## src/rtl/mem_ctrl_pkg.sv

```systemverilog
// rtl/mem_ctrl_pkg.sv - shared RAM op codes, size codes and sequencer types
// Purpose: constants and types shared by the RAM port arbiter and its request checker.
// Ports:   none (package).
package mem_ctrl_pkg;

   localparam int MEM_BYTES_DEF = 512;

   // RAM ReadWrite level that means "read"
   localparam logic RW_READ = 1'b1;

   localparam logic [1:0] SIZE_BYTE = 2'b00;
   localparam logic [1:0] SIZE_HALF = 2'b01;
   localparam logic [1:0] SIZE_WORD = 2'b10;

   localparam logic [5:0] OP_RD_WORD = 6'b001000;
   localparam logic [5:0] OP_RD_HALF = 6'b000010;
   localparam logic [5:0] OP_RD_BYTE = 6'b000001;
   localparam logic [5:0] OP_WR_WORD = 6'b000100;
   localparam logic [5:0] OP_WR_HALF = 6'b000110;
   localparam logic [5:0] OP_WR_BYTE = 6'b000101;

   typedef enum logic [1:0] {
      ST_IDLE  = 2'd0,
      ST_ISSUE = 2'd1,
      ST_WAIT  = 2'd2,
      ST_RESP  = 2'd3
   } state_t;

   typedef enum logic {
      GRANT_FETCH = 1'b0,
      GRANT_DATA  = 1'b1
   } grant_t;

endpackage

```

## src/rtl/mem_req_check.sv

```systemverilog
// rtl/mem_req_check.sv - legality check and RAM op encoding for one request
// Purpose: decides whether a (we, size, addr) request may touch the RAM and
//          produces the matching RAM OP code.
// Ports:   we    in   1 = store
//          size  in   00 byte, 01 half, 10 word, 11 illegal
//          addr  in   byte address
//          op    out  RAM OP code for this request
//          ok    out  1 = legal, aligned and inside the RAM
module mem_req_check
   import mem_ctrl_pkg::*;
#(
   parameter int MEM_BYTES = MEM_BYTES_DEF
) (
   input  logic        we,
   input  logic [1:0]  size,
   input  logic [31:0] addr,
   output logic [5:0]  op,
   output logic        ok
);

   logic [2:0]  nbytes;
   logic        legal;
   logic        aligned;
   logic [32:0] last_byte;

   always_comb begin
      nbytes  = 3'd1;
      legal   = 1'b1;
      aligned = 1'b1;
      op      = we ? OP_WR_BYTE : OP_RD_BYTE;
      case (size)
         SIZE_BYTE: nbytes = 3'd1;
         SIZE_HALF: begin
            nbytes  = 3'd2;
            aligned = ~addr[0];
            op      = we ? OP_WR_HALF : OP_RD_HALF;
         end
         SIZE_WORD: begin
            nbytes  = 3'd4;
            aligned = (addr[1:0] == 2'b00);
            op      = we ? OP_WR_WORD : OP_RD_WORD;
         end
         default: legal = 1'b0;
      endcase
      // one extra bit so an access near 0xFFFFFFFF cannot wrap back into range
      last_byte = {1'b0, addr} + {30'd0, nbytes} - 33'd1;
      ok        = legal && aligned && (last_byte <= 33'(MEM_BYTES - 1));
   end

endmodule

```

## src/rtl/mem_port_arbiter.sv

```systemverilog
// rtl/mem_port_arbiter.sv - fetch/data arbiter and sequencer for the byte-addressed RAM
// Purpose: grants one of two requesters (round-robin on ties), rejects illegal
//          requests, drives the RAM strobes through ISSUE/WAIT with a MOC timeout
//          and returns a one-cycle done/err/rdata to the granted port.
// Ports:   clk, reset_n   clock, asynchronous active-low reset
//          if_*           instruction-fetch port (word reads only)
//          d_*            data port (byte/half/word loads and stores)
//          mem_*          RAM Enable/ReadWrite/Address/DataIn/OP, DataOut and MOC
module mem_port_arbiter
   import mem_ctrl_pkg::*;
#(
   parameter int MEM_BYTES = MEM_BYTES_DEF,
   parameter int TIMEOUT   = 15
) (
   input  logic        clk,
   input  logic        reset_n,
   input  logic        if_req,
   input  logic [31:0] if_addr,
   output logic [31:0] if_rdata,
   output logic        if_done,
   output logic        if_err,
   input  logic        d_req,
   input  logic        d_we,
   input  logic [1:0]  d_size,
   input  logic [31:0] d_addr,
   input  logic [31:0] d_wdata,
   output logic [31:0] d_rdata,
   output logic        d_done,
   output logic        d_err,
   output logic        mem_enable,
   output logic        mem_rw,
   output logic [31:0] mem_addr,
   output logic [31:0] mem_wdata,
   output logic [5:0]  mem_op,
   input  logic [31:0] mem_rdata,
   input  logic        mem_moc
);

   state_t      state_q, state_d;
   grant_t      last_grant_q, last_grant_d;
   logic [3:0]  cnt_q, cnt_d;
   logic        mem_enable_q, mem_enable_d;
   logic        mem_rw_q, mem_rw_d;
   logic [31:0] mem_addr_q, mem_addr_d;
   logic [31:0] mem_wdata_q, mem_wdata_d;
   logic [5:0]  mem_op_q, mem_op_d;
   logic        if_done_q, if_done_d, if_err_q, if_err_d;
   logic [31:0] if_rdata_q, if_rdata_d;
   logic        d_done_q, d_done_d, d_err_q, d_err_d;
   logic [31:0] d_rdata_q, d_rdata_d;

   logic        grant_fetch;
   logic        sel_we;
   logic [1:0]  sel_size;
   logic [31:0] sel_addr;
   logic [31:0] sel_wdata;
   logic [5:0]  chk_op;
   logic        chk_ok;

   logic        resp_fire;
   logic        resp_fetch;
   logic        resp_err;
   logic [31:0] resp_rdata;

   // Fetch wins when alone, or on a tie when data had the previous grant.
   assign grant_fetch = if_req && (!d_req || last_grant_q == GRANT_DATA);
   assign sel_we      = grant_fetch ? 1'b0 : d_we;
   assign sel_size    = grant_fetch ? SIZE_WORD : d_size;
   assign sel_addr    = grant_fetch ? if_addr : d_addr;
   assign sel_wdata   = grant_fetch ? 32'd0 : d_wdata;

   // Checks the request being captured this cycle so IDLE can branch
   // straight to ISSUE or RESP at the grant edge.
   mem_req_check #(.MEM_BYTES(MEM_BYTES)) u_check (
      .we   (sel_we),
      .size (sel_size),
      .addr (sel_addr),
      .op   (chk_op),
      .ok   (chk_ok)
   );

   always_comb begin
      state_d      = state_q;
      last_grant_d = last_grant_q;
      cnt_d        = cnt_q;
      mem_enable_d = mem_enable_q;
      mem_rw_d     = mem_rw_q;
      mem_addr_d   = mem_addr_q;
      mem_wdata_d  = mem_wdata_q;
      mem_op_d     = mem_op_q;
      if_done_d    = if_done_q;
      if_err_d     = if_err_q;
      if_rdata_d   = if_rdata_q;
      d_done_d     = d_done_q;
      d_err_d      = d_err_q;
      d_rdata_d    = d_rdata_q;
      resp_fire    = 1'b0;
      resp_fetch   = (last_grant_q == GRANT_FETCH);
      resp_err     = 1'b0;
      resp_rdata   = 32'd0;

      case (state_q)
         ST_IDLE: begin
            if (if_req || d_req) begin
               last_grant_d = grant_fetch ? GRANT_FETCH : GRANT_DATA;
               cnt_d        = 4'd0;
               if (chk_ok) begin
                  state_d      = ST_ISSUE;
                  mem_enable_d = 1'b1;
                  mem_rw_d     = sel_we ? ~RW_READ : RW_READ;
                  mem_addr_d   = sel_addr;
                  mem_wdata_d  = sel_wdata;
                  mem_op_d     = chk_op;
               end else begin
                  state_d    = ST_RESP;
                  resp_fire  = 1'b1;
                  resp_fetch = grant_fetch;
                  resp_err   = 1'b1;
               end
            end
         end
         // MOC still carries the previous access's level here, so it is not looked at.
         ST_ISSUE: state_d = ST_WAIT;
         ST_WAIT: begin
            if (mem_moc) begin
               state_d      = ST_RESP;
               mem_enable_d = 1'b0;
               resp_fire    = 1'b1;
               resp_rdata   = (mem_rw_q == RW_READ) ? mem_rdata : 32'd0;
            end else begin
               cnt_d = cnt_q + 4'd1;
               if (cnt_d == 4'(TIMEOUT)) begin
                  state_d      = ST_RESP;
                  mem_enable_d = 1'b0;
                  resp_fire    = 1'b1;
                  resp_err     = 1'b1;
               end
            end
         end
         ST_RESP: begin
            state_d    = ST_IDLE;
            if_done_d  = 1'b0;
            if_err_d   = 1'b0;
            if_rdata_d = 32'd0;
            d_done_d   = 1'b0;
            d_err_d    = 1'b0;
            d_rdata_d  = 32'd0;
         end
         default: state_d = ST_IDLE;
      endcase

      if (resp_fire) begin
         if (resp_fetch) begin
            if_done_d  = 1'b1;
            if_err_d   = resp_err;
            if_rdata_d = resp_rdata;
         end else begin
            d_done_d  = 1'b1;
            d_err_d   = resp_err;
            d_rdata_d = resp_rdata;
         end
      end
   end

   always_ff @(posedge clk or negedge reset_n) begin
      if (!reset_n) begin
         state_q      <= ST_IDLE;
         last_grant_q <= GRANT_DATA;
         cnt_q        <= 4'd0;
         mem_enable_q <= 1'b0;
         mem_rw_q     <= 1'b0;
         mem_addr_q   <= 32'd0;
         mem_wdata_q  <= 32'd0;
         mem_op_q     <= 6'd0;
         if_done_q    <= 1'b0;
         if_err_q     <= 1'b0;
         if_rdata_q   <= 32'd0;
         d_done_q     <= 1'b0;
         d_err_q      <= 1'b0;
         d_rdata_q    <= 32'd0;
      end else begin
         state_q      <= state_d;
         last_grant_q <= last_grant_d;
         cnt_q        <= cnt_d;
         mem_enable_q <= mem_enable_d;
         mem_rw_q     <= mem_rw_d;
         mem_addr_q   <= mem_addr_d;
         mem_wdata_q  <= mem_wdata_d;
         mem_op_q     <= mem_op_d;
         if_done_q    <= if_done_d;
         if_err_q     <= if_err_d;
         if_rdata_q   <= if_rdata_d;
         d_done_q     <= d_done_d;
         d_err_q      <= d_err_d;
         d_rdata_q    <= d_rdata_d;
      end
   end

   assign mem_enable = mem_enable_q;
   assign mem_rw     = mem_rw_q;
   assign mem_addr   = mem_addr_q;
   assign mem_wdata  = mem_wdata_q;
   assign mem_op     = mem_op_q;
   assign if_done    = if_done_q;
   assign if_err     = if_err_q;
   assign if_rdata   = if_rdata_q;
   assign d_done     = d_done_q;
   assign d_err      = d_err_q;
   assign d_rdata    = d_rdata_q;

endmodule

```

## config.mk

```make
export PLATFORM = ihp-sg13g2
export DESIGN_NAME = mem_port_arbiter
export DESIGN_NICKNAME = d
export VERILOG_FILES = /design/src/rtl/mem_ctrl_pkg.sv /design/src/rtl/mem_req_check.sv /design/src/rtl/mem_port_arbiter.sv
export SDC_FILE = /design/constraint.sdc
export NUM_CORES = 1
export LEC_CHECK = 0
export CAP_MARGIN = 20
export CORE_UTILIZATION = 58
export DETAILED_ROUTE_END_ITERATION = 10
export DONT_BUFFER_PORTS = 1
export GPL_TIMING_DRIVEN = 0
export HOLD_SLACK_MARGIN = 0.15
export PLACE_DENSITY = 0.8
export SYNTH_ARGS = -nofsm -noshare
export SYNTH_HDL_FRONTEND = slang
export SYNTH_SLANG_ARGS = --single-unit
```

## constraint.sdc

```tcl
create_clock -name clk -period 2.9 [get_ports clk]
set_input_delay 0.58 -clock clk [delete_from_list [all_inputs] [get_ports clk]]
set_output_delay 0.58 -clock clk [all_outputs]
set_load 0.01 [all_outputs]
```

# Yosys cells after proc, flatten, opt, wreduce, memory -nomap -nowiden
# Cells that the tools add are included.
# word_totals
regBits	147
inputBits	136
word_cells	103
# op_classes
n_addsub	3
order_cmp	1
eq_ne	10
mux	57
bitwise_logic	2
reduce_logical	16
# ops
cell	n
$mux 32	11
$add 32x3->33	1
$le 33x9->1 const B	1
$sub 33x1->33 const B	1
$mux 1	28
$mux 4	3
$pmux 6 s2	1
$mux 2	5
$pmux 1 s2	4
$pmux 2 s4	1
$pmux 4 s2	1
$eq 2x2->1 const B	3
$logic_not 2->1	3
$mux 3	2
$ne 2x2->1 const B	3
$pmux 3 s2	1
$reduce_and 3->1	2
$add 4x1->4 const B	1
$eq 2x1->1 const B	2
$eq 4x4->1 const B	1
$reduce_and 2->1	2
$reduce_and 4->1	1
$logic_and 1x1->1	3
$ne 3x3->1 const B	1
other kinds (5)	7

# Depth between registers and ports, before layout
# Gate-level depths: netlist of the first run.
# logic_depth
depth_word	15
mapped_depth	17
ltp_nobuf	11

# Cells and area by module
# From an unflattened synthesis of the first run, not the netlist that was laid out.
# hier_totals
cells_unflattened	692
area_unflattened_um2	13566.1
# by_module_without_submodules
module	n_inst	cells_each	area_per_inst_um2
mem_port_arbiter	1	582	12445.0
mem_req_check	1	110	1121.1

# Worst setup path after synthesis of the first run
# Ideal clock, no wire load.
# synth_timing
kind	input to register
from	input port if_addr[5]
to	register mem_addr_q[8] (netlist: mem_addr[8])
setup_ns	0.122
arrival_ns	2.661
required_ns	2.778
slack_ns	0.117
cell_stages	15
cell_sequence	buf_2 nor4_1 a22oi_1 o21ai_1 nand3_1 a22oi_1 mux2_1 nor4_1 nand4_1 nor4_2 and2_1 buf_8 buf_16 buf_16 mux2_1
# synth_between
elab_chain_cells	6
# synth_rtl
item	line	source
from (decl)	mem_port_arbiter.sv:18	input logic [31:0] if_addr,
$mux 32	mem_port_arbiter.sv:69	assign sel_addr = grant_fetch ? if_addr : d_addr;
$add 32x3->33	mem_req_check.sv:46	last_byte = {1'b0, addr} + {30'd0, nbytes} - 33'd1;
$sub 33x1->33	mem_req_check.sv:46	
$le 33x9->1	mem_req_check.sv:47	ok = legal && aligned && (last_byte <= 33'(MEM_BYTES - 1));
$logic_and 1x1->1	mem_req_check.sv:47	
$reduce_and 3->1 (no line)	n/a	
to (signal assigned)	mem_port_arbiter.sv:187	mem_addr_q <= mem_addr_d;
to (decl)	mem_port_arbiter.sv:44	logic [31:0] mem_addr_q, mem_addr_d;
# Every way passes these cells.
# A chain may end at the register's enable or synchronous reset.

# Worst setup path in the final report of the first run
# layout_timing
from	input port d_addr[9]
to	register d_rdata_q[29] (netlist: d_rdata[29])
# layout_between
elab_chain_cells	10
word_cells_on_any_way	13
classes_between	2 x add/sub; 1 x order compare; 9 x mux; 1 x reduce/logical
# layout_rtl
item	line	source
from (decl)	mem_port_arbiter.sv:25	input logic [31:0] d_addr,
$mux 32 *	mem_port_arbiter.sv:69	
$add 32x3->33 *	mem_req_check.sv:46	
$sub 33x1->33 *	mem_req_check.sv:46	
$le 33x9->1 *	mem_req_check.sv:47	
$logic_and 1x1->1 *	mem_req_check.sv:47	
$mux 1	mem_port_arbiter.sv:107	if (chk_ok) begin
$mux 1	mem_port_arbiter.sv:104	if (if_req || d_req) begin
$mux 1	mem_port_arbiter.sv:102	case (state_q)
$mux 32	mem_port_arbiter.sv:153	if (resp_fetch) begin
$mux 32 *	mem_port_arbiter.sv:152	if (resp_fire) begin
net d_rdata_d[29]	mem_port_arbiter.sv:50	logic [31:0] d_rdata_q, d_rdata_d;
to (signal assigned)	mem_port_arbiter.sv:195	d_rdata_q <= d_rdata_d;
to (decl)	mem_port_arbiter.sv:50	
# Mark *: on every way through the listed nets, which the timed path passes. The rest lies on a longest branch.

==> flow_summary.ini, run 1 <==
[status]
status = finished with violations
violations = fanout limit

[floorplan]
die_x_um = 216
tap_cells = 0
rows = 47
initial_core_util = 0.594
fp.coreArea_um2 = 32100
dieArea_um2 = 46700
fp.dieH_um = 216
io_pins = 276

[cts]
holdBufCountCts = 0
cts.sinks = 145
root_buffer = buf_8
numCtsBuffers = 49
clk-insertion-delay-late_ns = 0.38
cts.clk_slew.worst_paths_ns = 0.03
cts_max_level = 5
cts_tree = built
clockBufferDepth = 3

[global_route]
grt_max_degree = 146
grt_pass1_wl_mm = 78.2
antenna_found_initial = 0
grt_pass1_vias = 9831
grt_overflow = 0
track_usage = 0.145

[routing]
via_count = 10369
wl_per_cell_um = 38.9
vias_per_cell = 7.48
wl_metal2_mm = 25.0
postRouteAntennaNets = 0
drt_wl_total_mm = 53.9
wl_metal3_mm = 23.7
drtIter0Drc = 1072
dr.pass1.iters = 5
wl_metal4_mm = 4.83
drc = 0

[yosys]
yosysSeqAreaShare = 0.373
synth_cells = 1188
avgSynthCellArea_um2 = 16.0
yosys.area.top_type = dfrbpq_1
synth_top_area_frac = 0.373
synth_cell_type_count = 43
synth_seq_cells = 145
synth.cell_area_um2 = 19000
synth-main-ff-cell = dfrbpq_1
yosysMostFrequentCell = and2_1
ys.warnings.count = 1
yosys-top-cells-area = dfrbpq_1 (37%), mux2_1 (12%), and2_1 (9.1%)
synthTopCellsByCount = and2_1 (190), dfrbpq_1 (145), mux2_1 (131), o21ai_1 (69), a21oi_1 (54)

[critical_path]
r2r_setup_slack_ns = 0.05
critPathMaxFanout = 8
endpoint = d_rdata[29]$_DFF_PN0_
reg2reg_depth = 24
cp.required_ns = 3.15
crit_path_start_kind = input port
cp-end-kind = flip-flop
cp.arrival_ns = 3.14
r2r_end = d_rdata[29]$_DFF_PN0_
cp-startpoint = d_addr[9]
critPathKind = in -> reg
r2r-start = last_grant_q$_DFFE_PN1P_

[layout]
fill_cells = 1367
antenna_cells = 0
fin_util = 0.705
syn2layout_area_growth_pct = 18.8
finalNetCount = 1509
drive_above_1_share = 0.173

[timing]
slew_headroom = 0.872
fin_crit_ns = 2.89
setup_viol_count_final = 0
fmax_mhz = 346
worstMarginPinSlew_ns = 0.320
hold_viol_final = 0
clock_skew_ns = 0.0217
drv_fanout = 1
slew_violations = 0
finalSetupTns_ns = 0
period_share = 0.996

[place]
gp_congestion = 0.600
io_buffers = 0
place_hpwl_mm = 40.0

[flow_run]
drv_cap = 0

[power_and_ir_drop]
ir_drop_v = 0.0148
clock_power_share = 0.340
switchingPower_mw = 1.71
seqPwrFrac = 0.399
power_density_nw_per_um2 = 314
p_leak_nw = 798
power_frac_comb = 0.261
intPower_mw = 5.39
swShare = 0.240

[min_path]
hold_path.class = reg -> reg
[state kept, by name (all words and copies together), names as in the netlist]
signal        count
d_rdata          32
if_rdata         32
mem_addr         32
mem_wdata        32
cnt_q             4
mem_op            4
state_q           2
d_done            1
d_err             1
if_done           1
if_err            1
last_grant_q      1
mem_enable        1
mem_rw            1
[power by group through the flow]
stage / Combinational, mW / Clock [mW] / Sequential, mW
finish: 1.85 / 2.41 / 2.84
global route: 1.94 / 2.51 / 2.84
CTS: 1.56 / 2.41 / 2.84
detailed placement: 1.46 / 0 / 2.86
global placement: 1.35 / 0 / 2.86
floorplan: 1.08 / 0 / 2.85
[critical path, stage by stage]
cell and delay, ns:
buf_2 0.12, buf_2 0.11, buf_2 0.13, and2_2 0.13
a221oi_1 0.14, or2_1 0.12, nand2b_1 0.08, a22oi_1 0.12
buf_1 0.10, buf_1 0.07, buf_1 0.06, buf_1 0.06
buf_1 0.06, buf_1 0.07, nand3_1 0.05, nand4_1 0.20
nor4_2 0.23, buf_2 0.15, o21ai_1 0.09, buf_8 0.12
buf_16 0.08, buf_4 0.10, mux2_1 0.15
[routing by layer]
metal,share of wire,track usage
Metal2,0.46,0.360
Metal3,0.44,0.230
Metal4,0.089,0.00551
Metal5,0.0061,0
[worst min-delay path by stage]
stage | endpoint | startpoint | slack, ns | depth (start not counted)
after global routing | mem_addr[14]$_DFFE_PN0P_ | mem_addr[14]$_DFFE_PN0P_ | 0.32 | 1
after CTS | mem_addr[15]$_DFFE_PN0P_ | mem_addr[15]$_DFFE_PN0P_ | 0.31 | 1
after detailed placement | mem_addr[16]$_DFFE_PN0P_ | mem_addr[16]$_DFFE_PN0P_ | 0.30 | 1
final | mem_addr[15]$_DFFE_PN0P_ | mem_addr[15]$_DFFE_PN0P_ | 0.31 | 1
after global placement | mem_addr[21]$_DFFE_PN0P_ | mem_addr[21]$_DFFE_PN0P_ | 0.31 | 1
after floorplan | mem_addr[10]$_DFFE_PN0P_ | mem_addr[10]$_DFFE_PN0P_ | 0.28 | 1
[area by class of cell]
class / count / area, um2 / share of cell area
tie: 2 / 14.5 / 0.000642
sequential: 145 / 7110 / 0.314
buffer: 126 / 1850 / 0.0820
multi-input combinational: 883 / 10100 / 0.449
clock inverter: 15 / 81.6 / 0.00361
inverter: 31 / 176 / 0.00779
clock buffer: 49 / 1500 / 0.0665
timing repair buffer: 135 / 1730 / 0.0765
[timing repair]
| item | 4_1_cts | 5_1_grt |
|---|---|---|
| endpoints found under the setup margin | 139 | 121 |
| pin swaps | 21 | 38 |
| setup buffers | 23 | 41 |
| resized for setup | 84 | 69 |
[cells by family (layout without fill, tap and decap cells)]
group | after synthesis | after routing | synth area share
AOI/OAI and AO/OA | 207 | 207 | 0.113
xor gates and xnor gates | 21 | 21 | 0.0160
buffers and inverters | 159 | 356 | 0.100
DFF | 145 | 145 | 0.373
muxes | 145 | 145 | 0.140
other | 1 | 2 | 0.000381
and+or+nand+nor | 510 | 510 | 0.257
[layout by cell type (no fill, tap or decap), drive strengths merged]
cell type      n
a21o          21
a21oi         55
a221oi        22
a22oi         40
and2         190
and3          14
and4          15
buf          308
dfrbpq       145
dlygate4sd2    2
inv           46
mux2         145
nand2         48
nand2b        14
nand3         40
nand3b         3
nand4         31
nor2          50
nor2b         11
nor3          35
nor4          29
o21ai         69
or2           11
or3            5
or4           14
tielo          2
xnor2         12
xor2           9
[stage by stage]
step,total power [mW],setup WS [ns],hold slack (ns),cell area (um2),instances
2_1_floorplan,3.93,0.117,0.281,19000,1189
3_3_place_gp,4.21,-0.497,0.306,19000,1189
3_5_place_dp,4.31,-1.67,0.304,19600,1262
4_1_cts,6.80,0.00887,0.313,21700,1349
5_1_grt,7.30,-0.0316,0.322,22600,1386
6_report,7.10,0.0129,0.307,22600,1386
Power figures use the tool's default switching activity.
==> run 2, diff against run 1 <==
--- a/config.mk
+++ b/config.mk
@@ -7,2 +7,3 @@
 export LEC_CHECK = 0
+export ABC_CLOCK_PERIOD_IN_PS = 2900
 export CAP_MARGIN = 20
==> constraint.sdc (replaced) <==
create_clock -name clk -period 2.9 [get_ports clk]
set_input_delay 0.145 -clock clk [delete_from_list [all_inputs] [get_ports clk]]
set_output_delay 0.145 -clock clk [all_outputs]
set_load 0.01 [all_outputs]
==> run 2 against run 1 <==
- register-to-register slack got worse by 0.04 ns
- die area is the same
- clock-buffer cell count unchanged
- first-iteration DRC count increased by 20%
- flip-flop and latch count unchanged
- final cell count rose by 7.2%
- non-clock buffer count increased by 100
- via count rose by 9.8%
- wire length grew 14%
- clock power up 2%
- core utilization rose by 4.0 points
- combinational power increased by 5%
- the flow still finishes with violations (fanout limit)
==> flow_summary.ini, run 2 (synthesis gave the netlist of run 1 again) <==
[floorplan]
tap_cells = 0
rows = 47
dieArea_um2 = 46700
fp.dieH_um = 216
io_pins = 276
die_x_um = 216
fp.coreArea_um2 = 32100
initial_core_util = 0.594

[timing]
finalSetupTns_ns = 0
slew_headroom = 0.858
drv_fanout = 1
fin_crit_ns = 2.89
fmax_mhz = 346
rsz0062_at_grt = yes
setup_viol_count_final = 0
clock_skew_ns = 0.0185
slew_violations = 0
hold_viol_final = 0
worstMarginPinSlew_ns = 0.356
period_share = 0.997

[critical_path]
crit_path_start_kind = flip-flop
cp.arrival_ns = 3.14
reg2reg_depth = 24
cp-end-kind = flip-flop
critPathKind = reg -> reg
crit_top_cell = buf_1
cp.required_ns = 3.15
r2r-start = last_grant_q$_DFFE_PN1P_
path_cells = nand2_2 -> buf_8 -> buf_16 -> buf_16 -> buf_16 -> a221oi_1 -> or2_1 -> nand2b_1 -> a22oi_1 -> buf_1 -> buf_1 -> buf_1 -> buf_1 -> buf_1 -> buf_1 -> nand3_1 -> nand4_1 -> nor4_2 -> buf_2 -> o21ai_1 -> buf_8 -> buf_16 -> buf_2 -> mux2_1
critical_path.max_stage_delay_ns = 0.20
critical_path.slowest_cell = dfrbpq_2
r2r_setup_slack_ns = 0.007
critPathMaxFanout = 8
r2r_end = d_rdata[27]$_DFF_PN0_

[routing]
vias_per_cell = 7.66
wl_per_cell_um = 41.5
postRouteAntennaNets = 0
wl_metal3_mm = 25.8
via_count = 11385
drc = 0
dr.pass1.iters = 5
drt_wl_total_mm = 61.6
wl_metal2_mm = 28.7
drtIter0Drc = 1289
wl_metal4_mm = 6.63

[layout]
mostFrequentLayoutCells = and2_1 (189), buf_1 (152), dfrbpq_1 (144), mux2_1 (131), dlygate4sd3_1 (86)
finalNetCount = 1609
fin_util = 0.744
fill_cells = 1207
multiInputGateArea_um2 = 10100
antenna_cells = 0
drive_above_1_share = 0.149
final-seq-area_um2 = 7110
syn2layout_area_growth_pct = 25.4
final_common_cell = and2_1

[cts]
clockBufferDepth = 3
cts.clk_slew.worst_paths_ns = 0.03
cts_max_level = 5
numCtsBuffers = 49
cts.sinks = 145
root_buffer = buf_8
clk-insertion-delay-late_ns = 0.38
cts_tree = built

[global_route]
grt_overflow = 0
antenna_found_initial = 0
grt_pass1_wl_mm = 85.8
grt_max_degree = 56
track_usage = 0.161
grt_pass1_vias = 10515

[min_path]
min_to = d_rdata[0]$_DFF_PN0_
hold_path.class = in -> reg
worstHoldStart = mem_moc
min_path_cells = 4

[place]
io_buffers = 0
place_hpwl_mm = 40.0
gp_congestion = 0.600

[flow_run]
drv_cap = 0

[status]
status = finished with violations
violations = fanout limit

[power_and_ir_drop]
total_power_mw = 7.26
power_density_nw_per_um2 = 304
ir_drop_v = 0.00399
p_leak_nw = 759
run 2: cell count changes in the layout (fill, tap and decap cells not counted), sizes merged:
cell / before / now
dlygate4sd3: 0 / 86
buf: 308 / 322
run 2: area by class of cell:
class	count	area share
tie cells	2	0.000608
flip-flops and latches	145	0.298
repair buffers	234	0.128
multi-input cells	883	0.424
clock inverters	15	0.00342
inverters	31	0.00722
clock buffers	49	0.0630
plain buffers	127	0.0762
run 2: what timing repair did:
action,in CTS,in global routing
hold endpoints to repair,164,0
pin swaps,20,24
hold buffers,86,0
setup buffers,22,32
setup endpoints to repair,139,123
resized for setup,73,42
run 2: worst max-delay path by stage:
stage	start	to	slack [ns]
2_1_floorplan	last_grant_q$_DFFE_PN1P_	mem_addr[8]$_DFFE_PN0P_	0.50
3_3_place_gp	last_grant_q$_DFFE_PN1P_	mem_addr[5]$_DFFE_PN0P_	-0.16
3_5_place_dp	last_grant_q$_DFFE_PN1P_	mem_addr[4]$_DFFE_PN0P_	-1.34
4_1_cts	last_grant_q$_DFFE_PN1P_	d_rdata[9]$_DFF_PN0_	0.009
5_1_grt	last_grant_q$_DFFE_PN1P_	d_rdata[30]$_DFF_PN0_	-0.06
6_report	last_grant_q$_DFFE_PN1P_	d_rdata[27]$_DFF_PN0_	0.007
run 2: routing by layer:
metal / up-vias / GRT usage / part of all wire
Metal4: 67 / 0.0118 / 0.11
Metal5: - / 0.00118 / 0.0086
Metal1: 4896 / - / -
Metal2: 5462 / 0.408 / 0.47
Metal3: 960 / 0.241 / 0.42
run 2: per-stage QoR:
step / setup slack, ns / hold WS, ns / cell area, um2 / cells
floorplan: 0.499 / 0.242 / 19000 / 1189
finish: 0.00742 / 0.203 / 23900 / 1486
CTS: 0.00887 / 0.165 / 23100 / 1434
detailed placement: -1.34 / 0.290 / 19600 / 1262
global placement: -0.165 / 0.294 / 19000 / 1189
global route: -0.0573 / 0.204 / 23900 / 1486
run 2: power by group:
group          total [mW]  switching, mW  internal (mW)
sequential           2.84         0.0446           2.79
clock                2.47          0.816           1.65
combinational        1.95          0.975          0.979
total                7.26           1.84           5.43
run 2: worst max-delay path: cells and delay by family (launching register included):
kind | cells | cell delay [ns]
buffers and inverters | 14 | 1.26
AND/OR/NAND/NOR | 6 | 0.78
AO/OA/AOI/OAI | 3 | 0.38
flip-flops | 1 | 0.20
multiplexers | 1 | 0.17
